$ cat src/rtl/alu_pkg.sv
// Shared definitions for the ALU sharing logic: data widths, ALU op codes
// and the arbiter state encoding.
package alu_pkg;

   localparam int DATA_W = 16;
   localparam int OP_W   = 4;

   localparam logic [OP_W-1:0] ALU_ADD  = 4'b0000;
   localparam logic [OP_W-1:0] ALU_SUB  = 4'b0001;
   localparam logic [OP_W-1:0] ALU_AND  = 4'b0010;
   localparam logic [OP_W-1:0] ALU_OR   = 4'b0011;
   localparam logic [OP_W-1:0] ALU_XOR  = 4'b0100;
   localparam logic [OP_W-1:0] ALU_XNOR = 4'b0101;
   localparam logic [OP_W-1:0] ALU_SLT  = 4'b0110;

   typedef enum logic [1:0] {
      ST_IDLE = 2'd0,
      ST_EXEC = 2'd1,
      ST_RESP = 2'd2
   } state_t;

   function automatic int wrap_next(input int idx, input int n);
      return (idx + 1) % n;
   endfunction

endpackage

$ cat src/rtl/alu_arbiter_if.sv
// Request, ALU and response bundle between the requesters, the shared ALU
// and the arbiter. The arbiter side uses the slave modport.
interface alu_arbiter_if #(
   parameter int NUM_REQ = 2,
   parameter int ID_W    = 1
);
   import alu_pkg::*;

   logic [NUM_REQ-1:0]        req_valid;
   logic [NUM_REQ-1:0]        req_ready;
   logic [NUM_REQ*DATA_W-1:0] req_a;
   logic [NUM_REQ*DATA_W-1:0] req_b;
   logic [NUM_REQ*OP_W-1:0]   req_op;

   logic [DATA_W-1:0]         alu_a;
   logic [DATA_W-1:0]         alu_b;
   logic [OP_W-1:0]           alu_ctrl;
   logic [DATA_W-1:0]         alu_out;

   logic                      resp_valid;
   logic                      resp_ready;
   logic [DATA_W-1:0]         resp_data;
   logic [ID_W-1:0]           resp_id;
   logic                      busy;

   modport slave (
      input  req_valid, req_a, req_b, req_op, alu_out, resp_ready,
      output req_ready, alu_a, alu_b, alu_ctrl, resp_valid, resp_data, resp_id, busy
   );

   modport master (
      output req_valid, req_a, req_b, req_op, alu_out, resp_ready,
      input  req_ready, alu_a, alu_b, alu_ctrl, resp_valid, resp_data, resp_id, busy
   );

endinterface

$ cat src/rtl/alu_arbiter_rr_picker.sv
// Combinational round-robin picker: first valid requester at or after ptr,
// returned both one-hot and as an index.
module rr_picker #(
   parameter int NUM_REQ = 2,
   parameter int IDX_W   = 1
) (
   input  logic [NUM_REQ-1:0] valid,
   input  logic [IDX_W-1:0]   ptr,
   output logic [NUM_REQ-1:0] grant,
   output logic [IDX_W-1:0]   grant_idx,
   output logic               any_valid
);

   logic [IDX_W-1:0] cand;

   always_comb begin
      grant     = '0;
      grant_idx = '0;
      any_valid = 1'b0;
      cand      = '0;
      for (int k = 0; k < NUM_REQ; k++) begin
         cand = IDX_W'((int'(ptr) + k) % NUM_REQ);
         if (!any_valid && valid[cand]) begin
            any_valid   = 1'b1;
            grant[cand] = 1'b1;
            grant_idx   = cand;
         end
      end
   end

endmodule

$ cat src/rtl/alu_arbiter.sv
// Shares one combinational ALU between NUM_REQ requesters: round-robin grant,
// registered operands, one-cycle execute, then a held, ID-tagged response.
module alu_arbiter #(
   parameter int NUM_REQ = 2,
   parameter int ID_W    = 1
) (
   input  logic          clk,
   input  logic          rst_n,
   alu_arbiter_if.slave  bus
);
   import alu_pkg::*;

   state_t            state_q, state_d;
   logic [ID_W-1:0]   rr_ptr_q, rr_ptr_d;
   logic [ID_W-1:0]   id_q, id_d;
   logic [ID_W-1:0]   resp_id_q, resp_id_d;
   logic [DATA_W-1:0] alu_a_q, alu_a_d;
   logic [DATA_W-1:0] alu_b_q, alu_b_d;
   logic [OP_W-1:0]   alu_ctrl_q, alu_ctrl_d;
   logic [DATA_W-1:0] resp_data_q, resp_data_d;
   logic              resp_valid_q, resp_valid_d;

   logic [NUM_REQ-1:0] grant_onehot;
   logic [ID_W-1:0]    grant_idx;
   logic               grant_any;

   logic [DATA_W-1:0] req_a_arr  [NUM_REQ];
   logic [DATA_W-1:0] req_b_arr  [NUM_REQ];
   logic [OP_W-1:0]   req_op_arr [NUM_REQ];

   for (genvar i = 0; i < NUM_REQ; i++) begin : g_unpack
      assign req_a_arr[i]  = bus.req_a[i*DATA_W +: DATA_W];
      assign req_b_arr[i]  = bus.req_b[i*DATA_W +: DATA_W];
      assign req_op_arr[i] = bus.req_op[i*OP_W +: OP_W];
   end

   rr_picker #(
      .NUM_REQ (NUM_REQ),
      .IDX_W   (ID_W)
   ) u_picker (
      .valid     (bus.req_valid),
      .ptr       (rr_ptr_q),
      .grant     (grant_onehot),
      .grant_idx (grant_idx),
      .any_valid (grant_any)
   );

   // Ready is only offered in IDLE, so a grant there is always a handshake.
   assign bus.req_ready  = (rst_n && state_q == ST_IDLE) ? grant_onehot : '0;
   assign bus.busy       = (state_q != ST_IDLE);
   assign bus.alu_a      = alu_a_q;
   assign bus.alu_b      = alu_b_q;
   assign bus.alu_ctrl   = alu_ctrl_q;
   assign bus.resp_valid = resp_valid_q;
   assign bus.resp_data  = resp_data_q;
   assign bus.resp_id    = resp_id_q;

   always_comb begin
      state_d      = state_q;
      rr_ptr_d     = rr_ptr_q;
      id_d         = id_q;
      alu_a_d      = alu_a_q;
      alu_b_d      = alu_b_q;
      alu_ctrl_d   = alu_ctrl_q;
      resp_data_d  = resp_data_q;
      resp_id_d    = resp_id_q;
      resp_valid_d = resp_valid_q;
      case (state_q)
         ST_IDLE: begin
            if (grant_any) begin
               alu_a_d    = req_a_arr[grant_idx];
               alu_b_d    = req_b_arr[grant_idx];
               alu_ctrl_d = req_op_arr[grant_idx];
               id_d       = grant_idx;
               rr_ptr_d   = ID_W'(wrap_next(int'(grant_idx), NUM_REQ));
               state_d    = ST_EXEC;
            end
         end
         ST_EXEC: begin
            resp_data_d  = bus.alu_out;
            resp_id_d    = id_q;
            resp_valid_d = 1'b1;
            state_d      = ST_RESP;
         end
         ST_RESP: begin
            if (bus.resp_ready) begin
               resp_valid_d = 1'b0;
               state_d      = ST_IDLE;
            end
         end
         default: begin
            state_d = ST_IDLE;
         end
      endcase
   end

   always_ff @(posedge clk or negedge rst_n) begin
      if (!rst_n) begin
         state_q      <= ST_IDLE;
         rr_ptr_q     <= '0;
         id_q         <= '0;
         alu_a_q      <= '0;
         alu_b_q      <= '0;
         alu_ctrl_q   <= '0;
         resp_data_q  <= '0;
         resp_id_q    <= '0;
         resp_valid_q <= 1'b0;
      end else begin
         state_q      <= state_d;
         rr_ptr_q     <= rr_ptr_d;
         id_q         <= id_d;
         alu_a_q      <= alu_a_d;
         alu_b_q      <= alu_b_d;
         alu_ctrl_q   <= alu_ctrl_d;
         resp_data_q  <= resp_data_d;
         resp_id_q    <= resp_id_d;
         resp_valid_q <= resp_valid_d;
      end
   end

endmodule

$ cat src/flat_wrapper.sv
// flat-port wrapper written by rule: the top's interface ports become plain ports
module alu_arbiter_flat import alu_pkg::*;
#(
   parameter int NUM_REQ = 2,
   parameter int ID_W    = 1
)
  (clk, rst_n, bus_req_valid, bus_req_a, bus_req_b, bus_req_op, bus_alu_out, bus_resp_ready, bus_req_ready, bus_alu_a, bus_alu_b, bus_alu_ctrl, bus_resp_valid, bus_resp_data, bus_resp_id, bus_busy);
  alu_arbiter_if #(.NUM_REQ(NUM_REQ), .ID_W(ID_W)) bus_i ();
  input  logic clk;
  input  logic rst_n;
  input wire logic [$bits(bus_i.req_valid)-1:0] bus_req_valid;
  input wire logic [$bits(bus_i.req_a)-1:0] bus_req_a;
  input wire logic [$bits(bus_i.req_b)-1:0] bus_req_b;
  input wire logic [$bits(bus_i.req_op)-1:0] bus_req_op;
  input wire logic [$bits(bus_i.alu_out)-1:0] bus_alu_out;
  input wire logic [$bits(bus_i.resp_ready)-1:0] bus_resp_ready;
  output wire logic [$bits(bus_i.req_ready)-1:0] bus_req_ready;
  output wire logic [$bits(bus_i.alu_a)-1:0] bus_alu_a;
  output wire logic [$bits(bus_i.alu_b)-1:0] bus_alu_b;
  output wire logic [$bits(bus_i.alu_ctrl)-1:0] bus_alu_ctrl;
  output wire logic [$bits(bus_i.resp_valid)-1:0] bus_resp_valid;
  output wire logic [$bits(bus_i.resp_data)-1:0] bus_resp_data;
  output wire logic [$bits(bus_i.resp_id)-1:0] bus_resp_id;
  output wire logic [$bits(bus_i.busy)-1:0] bus_busy;
  assign bus_i.req_valid = bus_req_valid;
  assign bus_i.req_a = bus_req_a;
  assign bus_i.req_b = bus_req_b;
  assign bus_i.req_op = bus_req_op;
  assign bus_i.alu_out = bus_alu_out;
  assign bus_i.resp_ready = bus_resp_ready;
  assign bus_req_ready = bus_i.req_ready;
  assign bus_alu_a = bus_i.alu_a;
  assign bus_alu_b = bus_i.alu_b;
  assign bus_alu_ctrl = bus_i.alu_ctrl;
  assign bus_resp_valid = bus_i.resp_valid;
  assign bus_resp_data = bus_i.resp_data;
  assign bus_resp_id = bus_i.resp_id;
  assign bus_busy = bus_i.busy;
  alu_arbiter #(.NUM_REQ(NUM_REQ), .ID_W(ID_W)) u_core (.clk(clk), .rst_n(rst_n), .bus(bus_i));
endmodule
$ cat config.mk
export PLATFORM = ihp-sg13g2
export DESIGN_NAME = alu_arbiter_flat
export DESIGN_NICKNAME = d
export VERILOG_FILES = /design/src/rtl/alu_pkg.sv /design/src/rtl/alu_arbiter_if.sv /design/src/rtl/alu_arbiter_rr_picker.sv /design/src/rtl/alu_arbiter.sv /design/src/flat_wrapper.sv
export SDC_FILE = /design/constraint.sdc
export NUM_CORES = 1
export LEC_CHECK = 0
export ABC_CLOCK_PERIOD_IN_PS = 950
export BUFFER_PORTS_ARGS = -buffer_cell sg13g2_buf_2
export CAP_MARGIN = 20
export CORE_MARGIN = 20
export CORE_UTILIZATION = 44
export CTS_BUF_LIST = sg13g2_buf_4
export CTS_CLUSTER_DIAMETER = 40
export DETAILED_ROUTE_END_ITERATION = 6
export HOLD_SLACK_MARGIN = 0.06
export PLACE_DENSITY = 0.91
export SYNTH_ARGS = -nofsm -noshare
export SYNTH_HDL_FRONTEND = slang
export SYNTH_SLANG_ARGS = --single-unit
$ cat constraint.sdc
create_clock -name clk -period 0.95 [get_ports clk]
set_clock_uncertainty 0.15 [all_clocks]
set_input_delay 0.095 -clock clk [delete_from_list [all_inputs] [get_ports clk]]
set_output_delay 0.095 -clock clk [all_outputs]
set_load 0.01 [all_outputs]
# Yosys cells after proc, flatten, opt, wreduce, memory -nomap -nowiden
# Index checks and enable logic that the tools add are counted.
[op_classes] addsub=2 n_mux=29 n_lt_le_gt_ge=5 n_reduce_logical=11 n_eq_ne=4 bitwise=2
[op_table] operator="2-to-1 mux 16 bit" count=6
[op_table] operator="2-to-1 mux 4 bit" count=3
[op_table] operator="2-to-1 mux 1 bit" count=11
[op_table] operator="2-to-1 mux 2 bit" count=5
[op_table] operator="one-hot mux 2 bit (3 select lines)" count=1
[op_table] operator="AND reduction 2 bit" count=3
[op_table] operator="logical AND 1 bit" count=4
[op_table] operator="less-than comparator 1 x 2 -> 1 bit (second input constant)" count=2
[op_table] operator="nonzero test 2 bit" count=2
[op_table] operator="adder 1 bit (second input constant)" count=2
[op_table] operator="demux 1 bit (select 1 bit)" count=2
[op_table] operator="equality test 2 x 1 -> 1 bit (second input constant)" count=1
[op_table] operator="equality test 2 bit (second input constant)" count=1
[op_table] operator="greater-or-equal comparator 1 bit (second input constant)" count=2
[op_table] operator="greater-or-equal comparator 2 bit (second input constant)" count=1
[op_table] operator="zero test 2 bit" count=1
[op_table] operator="inequality test 2 x 1 -> 1 bit (second input constant)" count=1
[op_table] operator="inequality test 2 bit (second input constant)" count=1
[op_table] operator="inverter 1 -> 2 bit" count=1
[op_table] operator="OR 2 bit" count=1
[op_table] operator="one-hot mux 1 bit (2 select lines)" count=1
[op_table] operator="zero test 1 bit" count=1
[totals] register_bits=58 inputBits=93 wordCells=62 output_inout_bits=57

# Longest topological paths before layout
# Gate-level depths: netlist of run 1.
[depth] ltp_word=10 depth_mapped=5 depth_no_buf=4

# By module
# Synthesis of run 1 repeated with hierarchy kept, for this count alone.
[unflattened] cells_unflattened=179 hier_area_um2=4799.1
[modules_own_cells] mod="alu_arbiter" cells_per_inst=173 instances=1 seq_area_each_um2=2841.4 area_per_inst_um2=4750.1
[modules_own_cells] mod="rr_picker" cells_per_inst=6 instances=1 seq_area_each_um2=0.0 area_per_inst_um2=49.0

# Least setup slack after synthesis of run 1
# No wires, ideal clock.
[synth_path] path_type="reg-to-reg" startpoint="reg u_core.state_q[0]" endpoint="reg u_core.resp_data_q[10], in the netlist u_core.bus.resp_data[10]" setup_ps=122 n_path_buf=2 setup_slack_ps=-61 stages_incl_launch_ff=5 required_time_ps=678 arrival_ps=739 synth_period_minus_slack_ps=1011 path_cell_list="dfrbpq_1 nor2b_1 buf_2 buf_4 mux2_1"
[synth_via] elab_chain_len=1
[synth_lines] element="start, declared" line_no="alu_arbiter.sv:13" source="state_t state_q, state_d;"
[synth_lines] element="start signal, assigned" line_no="alu_arbiter.sv:109" source="state_q <= state_d;"
[synth_lines] element="equality test 2 x 1 -> 1 bit" line_no="alu_arbiter.sv:68" source="case (state_q)"
[synth_lines] element="end signal, assigned" line_no="alu_arbiter.sv:115" source="resp_data_q <= resp_data_d;"
[synth_lines] element="end, declared" line_no="alu_arbiter.sv:20" source="logic [DATA_W-1:0] resp_data_q, resp_data_d;"
# Every way passes these cells.
# A chain may end at the register's enable or synchronous reset.

# Final worst setup path of run 1
[layout_path] startpoint="reg u_core.state_q[1]" endpoint="out bus_req_ready[1]"
[layout_via] elab_chain_len=3
[layout_lines] element="zero test 2 bit" line_no="alu_arbiter.sv:49" source="assign bus.req_ready = (rst_n && state_q == ST_IDLE) ? grant_onehot : '0;"
[layout_lines] element="logical AND 1 bit" line_no="alu_arbiter.sv:49"
[layout_lines] element="2-to-1 mux 2 bit" line_no="alu_arbiter.sv:49"
[layout_lines] element="end, declared" line_no="flat_wrapper.sv:17" source="output wire logic [$bits(bus_i.req_ready)-1:0] bus_req_ready;"
# Every way passes these cells.

==> results of run 1 <==
[layout make-up]
type                    count  area share (%)
repair buffers            337            45.9
flip-flops and latches     58            30.2
multi-input cells         178            20.5
clock buffers              17            2.62
inverters                   6           0.405
clock inverters             6           0.347
[worst max-delay path, stage by stage, from the launching register on]
cell,delay [ps]
sg13g2_dfrbpq_2,190
sg13g2_nor2_2,100
sg13g2_buf_8,100
sg13g2_buf_8,60
sg13g2_and3_1,150
sg13g2_buf_8,100
[cells in the mapped netlist (all sizes together)]
library cell / number
a21oi: 3
nor3: 1
inv: 6
o21ai: 36
mux2: 17
and2: 2
dfrbpq: 58
nor2: 2
nand2b: 2
nand4: 72
nand2: 2
nor2b: 1
and3: 2
or2: 1
a22oi: 1
nand3: 36
buf: 33
[cells in the final DEF (no fill, tap or decap), types with 2 or more instances in the layout]
cell                    n
sg13g2_o21ai_1         36
sg13g2_dfrbpq_1        55
sg13g2_and2_1           2
sg13g2_buf_16           6
sg13g2_nand3_1         36
sg13g2_nand4_1         72
sg13g2_a21oi_1          2
sg13g2_buf_8           28
sg13g2_buf_4           24
sg13g2_mux2_1          17
sg13g2_and3_1           2
sg13g2_dfrbpq_2         3
sg13g2_dlygate4sd3_1   92
sg13g2_buf_1           36
sg13g2_inv_1           11
sg13g2_buf_2          168
[sequential cells by signal (all words and copies together) (netlist names)]
register	count
u_core.bus.alu_b	16
u_core.state_q	2
u_core.bus.alu_a	16
u_core.id_q	1
u_core.bus.resp_data	16
u_core.rr_ptr_q	1
u_core.bus.resp_id	1
u_core.bus.alu_ctrl	4
u_core.bus.resp_valid	1
[layer usage]
| layer | routed length, µm | vias to the layer above | GRT usage, % |
|---|---|---|---|
| Metal1 | - | 1749 | - |
| Metal2 | 10800 | 1830 | 33.6 |
| Metal3 | 7760 | 279 | 16.1 |
| Metal4 | 2060 | 6 | 2.45 |
| Metal5 | 18 | - | 0 |
[power by group through the flow]
stage	logic, W	registers, W	clock network (W)
floorplan	0.00197	0.00555	0
global placement	0.00437	0.00536	0
detailed placement	0.00453	0.00543	0
CTS	0.00526	0.00540	0.00128
global route	0.00598	0.00552	0.00138
finish	0.00566	0.00546	0.00128
[repair_timing]
| action | CTS | global route |
|---|---|---|
| setup buffers | 8 | 6 |
| endpoints found under the setup margin | 57 | 59 |
| hold endpoints to repair | 66 | 1 |
| pin swaps | 32 | 55 |
| gates resized for setup | 26 | 15 |
[how the worst max path moves through the flow]
stage / slack, ps / start / endpoint
6_report: -270 / u_core.state_q[1]$_DFFE_PN0P_ / bus_req_ready[1]
5_1_grt: -320 / u_core.state_q[1]$_DFFE_PN0P_ / bus_req_ready[0]
4_1_cts: -290 / u_core.state_q[0]$_DFFE_PN0P_ / bus_req_ready[0]
3_5_place_dp: -90 / u_core.state_q[1]$_DFFE_PN0P_ / u_core.bus.alu_b[4]$_DFFE_PN0P_
3_3_place_gp: -20 / u_core.state_q[0]$_DFFE_PN0P_ / u_core.bus.alu_b[1]$_DFFE_PN0P_
2_1_floorplan: -20 / u_core.state_q[1]$_DFFE_PN0P_ / u_core.bus.alu_a[11]$_DFFE_PN0P_
[stage by stage]
step | hold slack (ps) | setup slack, ps | setup TNS, ps | area, µm²
2_1_floorplan | 42.0 | -17.7 | -507 | 5140
3_3_place_gp | 127 | -18.4 | -219 | 7290
3_5_place_dp | 135 | -85.6 | -2170 | 7290
4_1_cts | 53.0 | -289 | -6120 | 9290
5_1_grt | 64.0 | -317 | -9110 | 9420
6_report | 66.7 | -272 | -7120 | 9420
[kinds of logic after synthesis]
kind of cell	count (synthesis)	share of synthesized area, %
flops	58	55.7
simple gates	121	24.2
compound gates	40	7.15
buf+inv	39	6.87
mux	17	6.05
==> impl_table.tex, run 1 <==
\begin{tabular}{lr}
\hline
Metric & Value \\
\hline
\multicolumn{2}{l}{\textbf{Route}} \\
\quad Number of design-rule violations left by the first detailed-router iteration & 406 \\
\quad Routed via count & 3,864 \\
\quad Number of remaining DRC errors & 0 \\
\quad Drt total wl & 20.6 mm \\
\quad Number of detailed-routing iterations run before antenna repair & 4 \\
\quad Remaining antenna violation count after routing & 0 \\
\quad Post-detailed-route wirelength per cell & 34.3 µm \\
\quad Detailed-route vias per instance & 6.42 \\
\multicolumn{2}{l}{\textbf{Worst setup path}} \\
\quad Arrival @ worst endpoint & 980 ps \\
\quad Worst reg-to-reg setup slack & -220 ps \\
\quad Worst reg2reg path startpoint & u\_core.state\_q[1]\$\_DFFE\_PN0P\_ \\
\quad Peak fanout along the critical path & 2 \\
\quad Worst-case reg-to-reg path depth & 7 \\
\quad Capturing point of the worst reg2reg path & u\_core.bus.alu\_a[13]\$\_DFFE\_PN0P\_ \\
\quad Kind of start point of the critical path & flip-flop \\
\quad Required time reported for the critical path endpoint & 700 ps \\
\quad Category of the worst setup path capture point & output port \\
\quad Critical Setup Path Class & flip-flop to output port \\
\multicolumn{2}{l}{\textbf{Floorplan}} \\
\quad Chip Height & 148 µm \\
\quad Count of standard-cell rows & 27 \\
\quad Total die area & 21,800 µm² \\
\quad Standard cell core area & 10,900 µm² \\
\quad I/O Pins & 150 \\
\quad N\_taps & 0 \\
\quad Starting density of the core & 46.7\% \\
\quad Floorplan die width & 148 µm \\
\multicolumn{2}{l}{\textbf{Run status}} \\
\quad Outcome & complete, but fails checks \\
\quad Violations in the final reports & max-fanout violations, negative setup slack \\
\multicolumn{2}{l}{\textbf{Placed design}} \\
\quad Half-perimeter wire length of the detailed placement result & 12.5 mm \\
\quad Post-placement cell count & 474 \\
\quad Gpl congestion & 0.597 \\
\quad Number of buffers inserted by port buffering & 149 \\
\multicolumn{2}{l}{\textbf{STA}} \\
\quad Transition time at the pin with the least slew margin & 262 ps \\
\quad Count of pins over their slew limit & 0 \\
\quad Slew headroom & 89.6\% \\
\quad Highest Clock Rate & 0.818 GHz \\
\quad Count of final hold-check violations & 0 \\
\quad Number of max-fanout violations in the final report & 1 \\
\quad Unrepaired setup endpoints after global routing & true \\
\quad Period utilisation layout & 129\% \\
\quad Final number of setup-violating endpoints & 66 \\
\quad PnR worst setup slack & -272 ps \\
\quad Post-route minimum period & 1220 ps \\
\multicolumn{2}{l}{\textbf{Clock tree}} \\
\quad Clock sink count & 58 \\
\quad Clock buffer count from CTS & 17 \\
\quad Clock Tree Root & sg13g2\_buf\_4 \\
\quad Clock Pin Slew Worst Setup and Hold Paths & 40 ps \\
\quad Clock tree from TritonCTS & done \\
\quad Clock insertion delay at the later pin of the skew report & 280 ps \\
\quad Number of hold-repair buffers added at the cts stage & 92 \\
\quad Number of H-tree levels & 4 \\
\quad Clock buffer depth & 2 \\
\multicolumn{2}{l}{\textbf{Cells and area}} \\
\quad Combined flip-flop and latch cell area & 2850 µm² \\
\quad Finished Core Util & 86.2\% \\
\quad Final layout net count & 691 \\
\quad Share of post-route cells with drive strength above 1 & 39.2\% \\
\quad N\_diodes & 0 \\
\quad Fillers & 330 \\
\quad Area used by multi-input combinational logic & 1930 µm² \\
\quad Signed area change from the synthesized netlist to the final layout & 84.8\% \\
\quad Number of cells in the finished layout apart from fillers & 602 \\
\multicolumn{2}{l}{\textbf{Global routing}} \\
\quad Overall Global Routing Usage & 12.4\% \\
\quad Vias in the first global route & 3,755 \\
\quad Largest net degree at the start of global routing & 17 \\
\quad Global-route wire length before repair & 29.4 mm \\
\quad Residual overflow from global routing & 0 \\
\quad Initial antenna violation count & 0 \\
\multicolumn{2}{l}{\textbf{Run}} \\
\quad Total of max-cap violations & 0 \\
\multicolumn{2}{l}{\textbf{Pwr}} \\
\quad Largest voltage drop on the vdd net & 20.0 mV \\
\quad Fraction of power spent switching nets & 29.0\% \\
\quad Clock power share & 10.3\% \\
\quad Proportion of power drawn by combinational gates & 45.7\% \\
\quad Sequential group share of total power & 44.0\% \\
\quad Pwr Total & 0.0124 W \\
\quad Power dissipated by switching net loads & 0.00360 W \\
\quad Power Internal & 0.00880 W \\
\quad Static leakage & 213 nW \\
\quad Areal power density over the cells & 1320 nW/µm² \\
\multicolumn{2}{l}{\textbf{Synthesis}} \\
\quad Post-Synthesis Cell Area & 5100 µm² \\
\quad Net count after synthesis & 368 \\
\quad Post-synthesis cell type count & 22 \\
\quad Number of synthesis warnings & 1 \\
\quad Synth top area share & 55.7\% \\
\quad Mean cell area of the mapped netlist & 18.5 µm² \\
\quad Seq/Total Area, Yosys & 55.7\% \\
\quad Library cell occupying the most area in the post-synthesis netlist & sg13g2\_dfrbpq\_1 \\
\quad Largest cells by area after synthesis & sg13g2\_dfrbpq\_1, sg13g2\_nand4\_1, sg13g2\_nand3\_1 \\
\quad Cells after Synth & 275 \\
\quad Number of synthesized register bits & 58 \\
\multicolumn{2}{l}{\textbf{Min path}} \\
\quad Worst hold path stage count & 5 \\
\quad Min-Delay Path Class & input pin to flip-flop \\
\quad Hold wc startpoint & bus\_req\_valid[1] \\
\quad Hold Crit Endpoint & u\_core.bus.alu\_b[10]\$\_DFFE\_PN0P\_ \\
\hline
\end{tabular}
(Power assumes the default switching activity.)
==> run 2: changes to the inputs <==
--- a/config.mk
+++ b/config.mk
@@ -5,16 +5,15 @@
 export SDC_FILE = /design/constraint.sdc
 export NUM_CORES = 1
 export LEC_CHECK = 0
-export ABC_CLOCK_PERIOD_IN_PS = 950
+export ABC_CLOCK_PERIOD_IN_PS = 1400
 export BUFFER_PORTS_ARGS = -buffer_cell sg13g2_buf_2
 export CAP_MARGIN = 20
-export CORE_MARGIN = 20
-export CORE_UTILIZATION = 44
+export CORE_UTILIZATION = 49
 export CTS_BUF_LIST = sg13g2_buf_4
 export CTS_CLUSTER_DIAMETER = 40
 export DETAILED_ROUTE_END_ITERATION = 6
 export HOLD_SLACK_MARGIN = 0.06
-export PLACE_DENSITY = 0.91
+export PLACE_DENSITY = 0.95
 export SYNTH_ARGS = -nofsm -noshare
 export SYNTH_HDL_FRONTEND = slang
 export SYNTH_SLANG_ARGS = --single-unit
==> constraint.sdc (replaced) <==
create_clock -name clk -period 1.4 [get_ports clk]
set_clock_uncertainty 0.15 [all_clocks]
set_input_delay 0.14 -clock clk [delete_from_list [all_inputs] [get_ports clk]]
set_output_delay 0.14 -clock clk [all_outputs]
set_load 0.01 [all_outputs]
==> impl_table.tex, run 2 (synthesis gave the netlist of run 1 again) <==
\begin{tabular}{lr}
\hline
Metric & Value \\
\hline
\multicolumn{2}{l}{\textbf{Cells and area}} \\
\quad Number of cells in the finished layout apart from fillers & 573 (-4.8\%) \\
\quad Commonest cells after routing, fill and taps aside & sg13g2\_buf\_2, sg13g2\_dlygate4sd3\_1, sg13g2\_nand4\_1 \\
\quad Share of post-route cells with drive strength above 1 & 32.6\% (-6.6 points) \\
\quad Most common library cell in the layout ignoring fill and taps & sg13g2\_buf\_2 \\
\quad Fillers & 310 (-6.1\%) \\
\quad Final layout net count & 662 (-4.2\%) \\
\quad N\_diodes & 0 (unchanged) \\
\quad Signed area change from the synthesized netlist to the final layout & 66.9\% \\
\multicolumn{2}{l}{\textbf{Global routing}} \\
\quad Initial antenna violation count & 0 (unchanged) \\
\quad Vias in the first global route & 3,590 (-4.4\%) \\
\quad Largest net degree at the start of global routing & 17 (unchanged) \\
\quad Overall Global Routing Usage & 13.4\% (+0.96 points) \\
\quad Residual overflow from global routing & 0 (unchanged) \\
\quad Global-route wire length before repair & 27.6 mm (-6.0\%) \\
\multicolumn{2}{l}{\textbf{Floorplan}} \\
\quad Total die area & 18,800 µm² (-14\%) \\
\quad Chip Height & 137 µm (-7.2\%) \\
\quad N\_taps & 0 (unchanged) \\
\quad Starting density of the core & 51.2\% (+4.5 points) \\
\quad Count of standard-cell rows & 26 (-3.7\%) \\
\quad I/O Pins & 150 (unchanged) \\
\quad Floorplan die width & 137 µm (-7.2\%) \\
\quad Standard cell core area & 9950 µm² (-8.9\%) \\
\multicolumn{2}{l}{\textbf{Route}} \\
\quad Routed via count & 3,725 (-3.6\%) \\
\quad Number of detailed-routing iterations run before antenna repair & 5 (+1) \\
\quad Drt total wl & 18.6 mm (-9.9\%) \\
\quad Number of design-rule violations left by the first detailed-router iteration & 448 (+10\%) \\
\quad Post-detailed-route wirelength per cell & 32.4 µm (-5.3\%) \\
\quad Number of remaining DRC errors & 0 (unchanged) \\
\quad Remaining antenna violation count after routing & 0 (unchanged) \\
\quad Detailed-route vias per instance & 6.50 (+1.3\%) \\
\multicolumn{2}{l}{\textbf{Placed design}} \\
\quad Post-placement cell count & 455 (-4.0\%) \\
\quad Post-Place Setup Slack & 186 ps (+271 ps) \\
\quad Half-perimeter wire length of the detailed placement result & 11.5 mm (-7.9\%) \\
\quad Gpl congestion & 0.609 (+1.9\%) \\
\quad Number of buffers inserted by port buffering & 149 (unchanged) \\
\multicolumn{2}{l}{\textbf{Worst setup path}} \\
\quad Category of the worst setup path capture point & output port \\
\quad Critical Setup Path Class & input pin to output port \\
\quad Peak fanout along the critical path & 7 (+5) \\
\quad Arrival @ worst endpoint & 1050 ps (+70 ps) \\
\quad Required time reported for the critical path endpoint & 1110 ps (+410 ps) \\
\quad Kind of start point of the critical path & input pin \\
\multicolumn{2}{l}{\textbf{STA}} \\
\quad Post-route minimum period & 1340 ps \\
\quad Count of pins over their slew limit & 0 (unchanged) \\
\quad Post-route setup TNS & 0 ps (+7120 ps) \\
\quad Number of max-fanout violations in the final report & 1 (unchanged) \\
\quad Final number of setup-violating endpoints & 0 (-100\%) \\
\quad Unrepaired setup endpoints after global routing & false \\
\quad PnR worst setup slack & 64.3 ps (+336 ps) \\
\quad Count of final hold-check violations & 0 (unchanged) \\
\quad Transition time at the pin with the least slew margin & 336 ps (+74.4 ps) \\
\quad Slew headroom & 86.6\% (-3.0 points) \\
\quad Period utilisation layout & 95.4\% \\
\quad Highest Clock Rate & 0.749 GHz \\
\multicolumn{2}{l}{\textbf{Pwr}} \\
\quad Static leakage & 185 nW (-13\%) \\
\quad Power Internal & 0.00517 W (-41\%) \\
\quad Fraction of power spent switching nets & 30.2\% (+1.2 points) \\
\quad Sequential group share of total power & 49.8\% (+5.8 points) \\
\quad Proportion of power drawn by combinational gates & 38.4\% (-7.3 points) \\
\quad Largest voltage drop on the vdd net & 8.97 mV (-55\%) \\
\quad Power dissipated by switching net loads & 0.00223 W (-38\%) \\
\quad Areal power density over the cells & 871 nW/µm² (-34\%) \\
\quad Clock power share & 11.8\% (+1.5 points) \\
\multicolumn{2}{l}{\textbf{Clock tree}} \\
\quad Clock buffer depth & 2 (unchanged) \\
\quad Clock sink count & 58 (unchanged) \\
\quad Clock Tree Root & sg13g2\_buf\_4 \\
\quad Clock insertion delay at the later pin of the skew report & 280 ps (about the same) \\
\quad Clock tree from TritonCTS & done \\
\quad Clock buffer count from CTS & 17 (unchanged) \\
\quad Number of H-tree levels & 4 (unchanged) \\
\quad Clock Pin Slew Worst Setup and Hold Paths & 40 ps (about the same) \\
\multicolumn{2}{l}{\textbf{Run status}} \\
\quad Violations in the final reports & max-fanout violations \\
\quad Outcome & complete, but fails checks \\
\multicolumn{2}{l}{\textbf{Run}} \\
\quad Total of max-cap violations & 0 (unchanged) \\
\multicolumn{2}{l}{\textbf{Min path}} \\
\quad Min-Delay Path Class & input pin to flip-flop \\
\hline
\end{tabular}
-- run 2: stage by stage --
stage               util (%)  instance area (µm²)  hold WS [ps]  total power (W)
floorplan                  -                 5100          87.0          0.00503
global placement        67.0                 6670           130          0.00603
CTS                     85.2                 8480           101          0.00724
detailed placement      67.0                 6670           147          0.00616
global route            85.5                 8510           115          0.00775
finish                  85.5                 8510           122          0.00741
-- run 2: routing by layer --
layer | GRT usage (%) | routed length [µm] | vias up
Metal4 | 2.74 | 2180 | 6
Metal5 | 0 | 27 | -
Metal1 | - | - | 1690
Metal3 | 17.6 | 7200 | 283
Metal2 | 35.8 | 9180 | 1746
-- run 2: critical path: stages --
cell and delay [ps]:
sg13g2_dlygate4sd3_1 360, sg13g2_buf_2 120, sg13g2_nand2_2 80, sg13g2_and3_1 150
sg13g2_and2_1 110, sg13g2_buf_2 90
-- run 2: final timing paths --
path	startpoint	endpoint	slack (ps)	depth (start not counted)
max in group asynchronous	rst_n	u_core.bus.alu_a[3]$_DFFE_PN0P_	340	4
min reg2reg	u_core.state_q[1]$_DFFE_PN0P_	u_core.bus.resp_valid$_DFFE_PN0P_	160	1
min	bus_req_valid[0]	u_core.bus.alu_b[10]$_DFFE_PN0P_	120	4
max reg2reg	u_core.state_q[1]$_DFFE_PN0P_	u_core.bus.alu_ctrl[0]$_DFFE_PN0P_	90	7
max	bus_req_valid[1]	bus_req_ready[0]	60	6
min in group asynchronous	rst_n	u_core.bus.alu_b[1]$_DFFE_PN0P_	340	2
-- run 2: area by class of cell --
| cell class | count | area [µm²] | share of cell area (%) |
|---|---|---|---|
| Timing Repair Buffer | 308 | 3430 | 40.3 |
| Clock inverter | 6 | 32.7 | 0.384 |
| Clock buffer | 17 | 247 | 2.90 |
| Sequential cell | 58 | 2840 | 33.4 |
| Inverter | 6 | 38.1 | 0.448 |
| Multi-Input combinational cell | 178 | 1910 | 22.5 |
-- run 2: what timing repair did --
| item | 4_1_cts | 5_1_grt |
|---|---|---|
| endpoints found under the hold margin | 56 | 0 |
| pin swaps | 1 | 1 |
| hold buffers | 93 | 0 |
| gates resized for setup | 1 | 9 |
| setup endpoints to repair | 2 | 10 |
| setup buffers | 2 | 0 |
-- run 2: power by group through the flow --
stage	combinational [W]	clock (W)	sequential [W]
final	0.00285	0.000874	0.00369
after global routing	0.00305	0.000953	0.00374
after CTS	0.00270	0.000876	0.00366
after detailed placement	0.00249	0	0.00368
after global placement	0.00240	0	0.00364
after floorplan	0.00127	0	0.00377
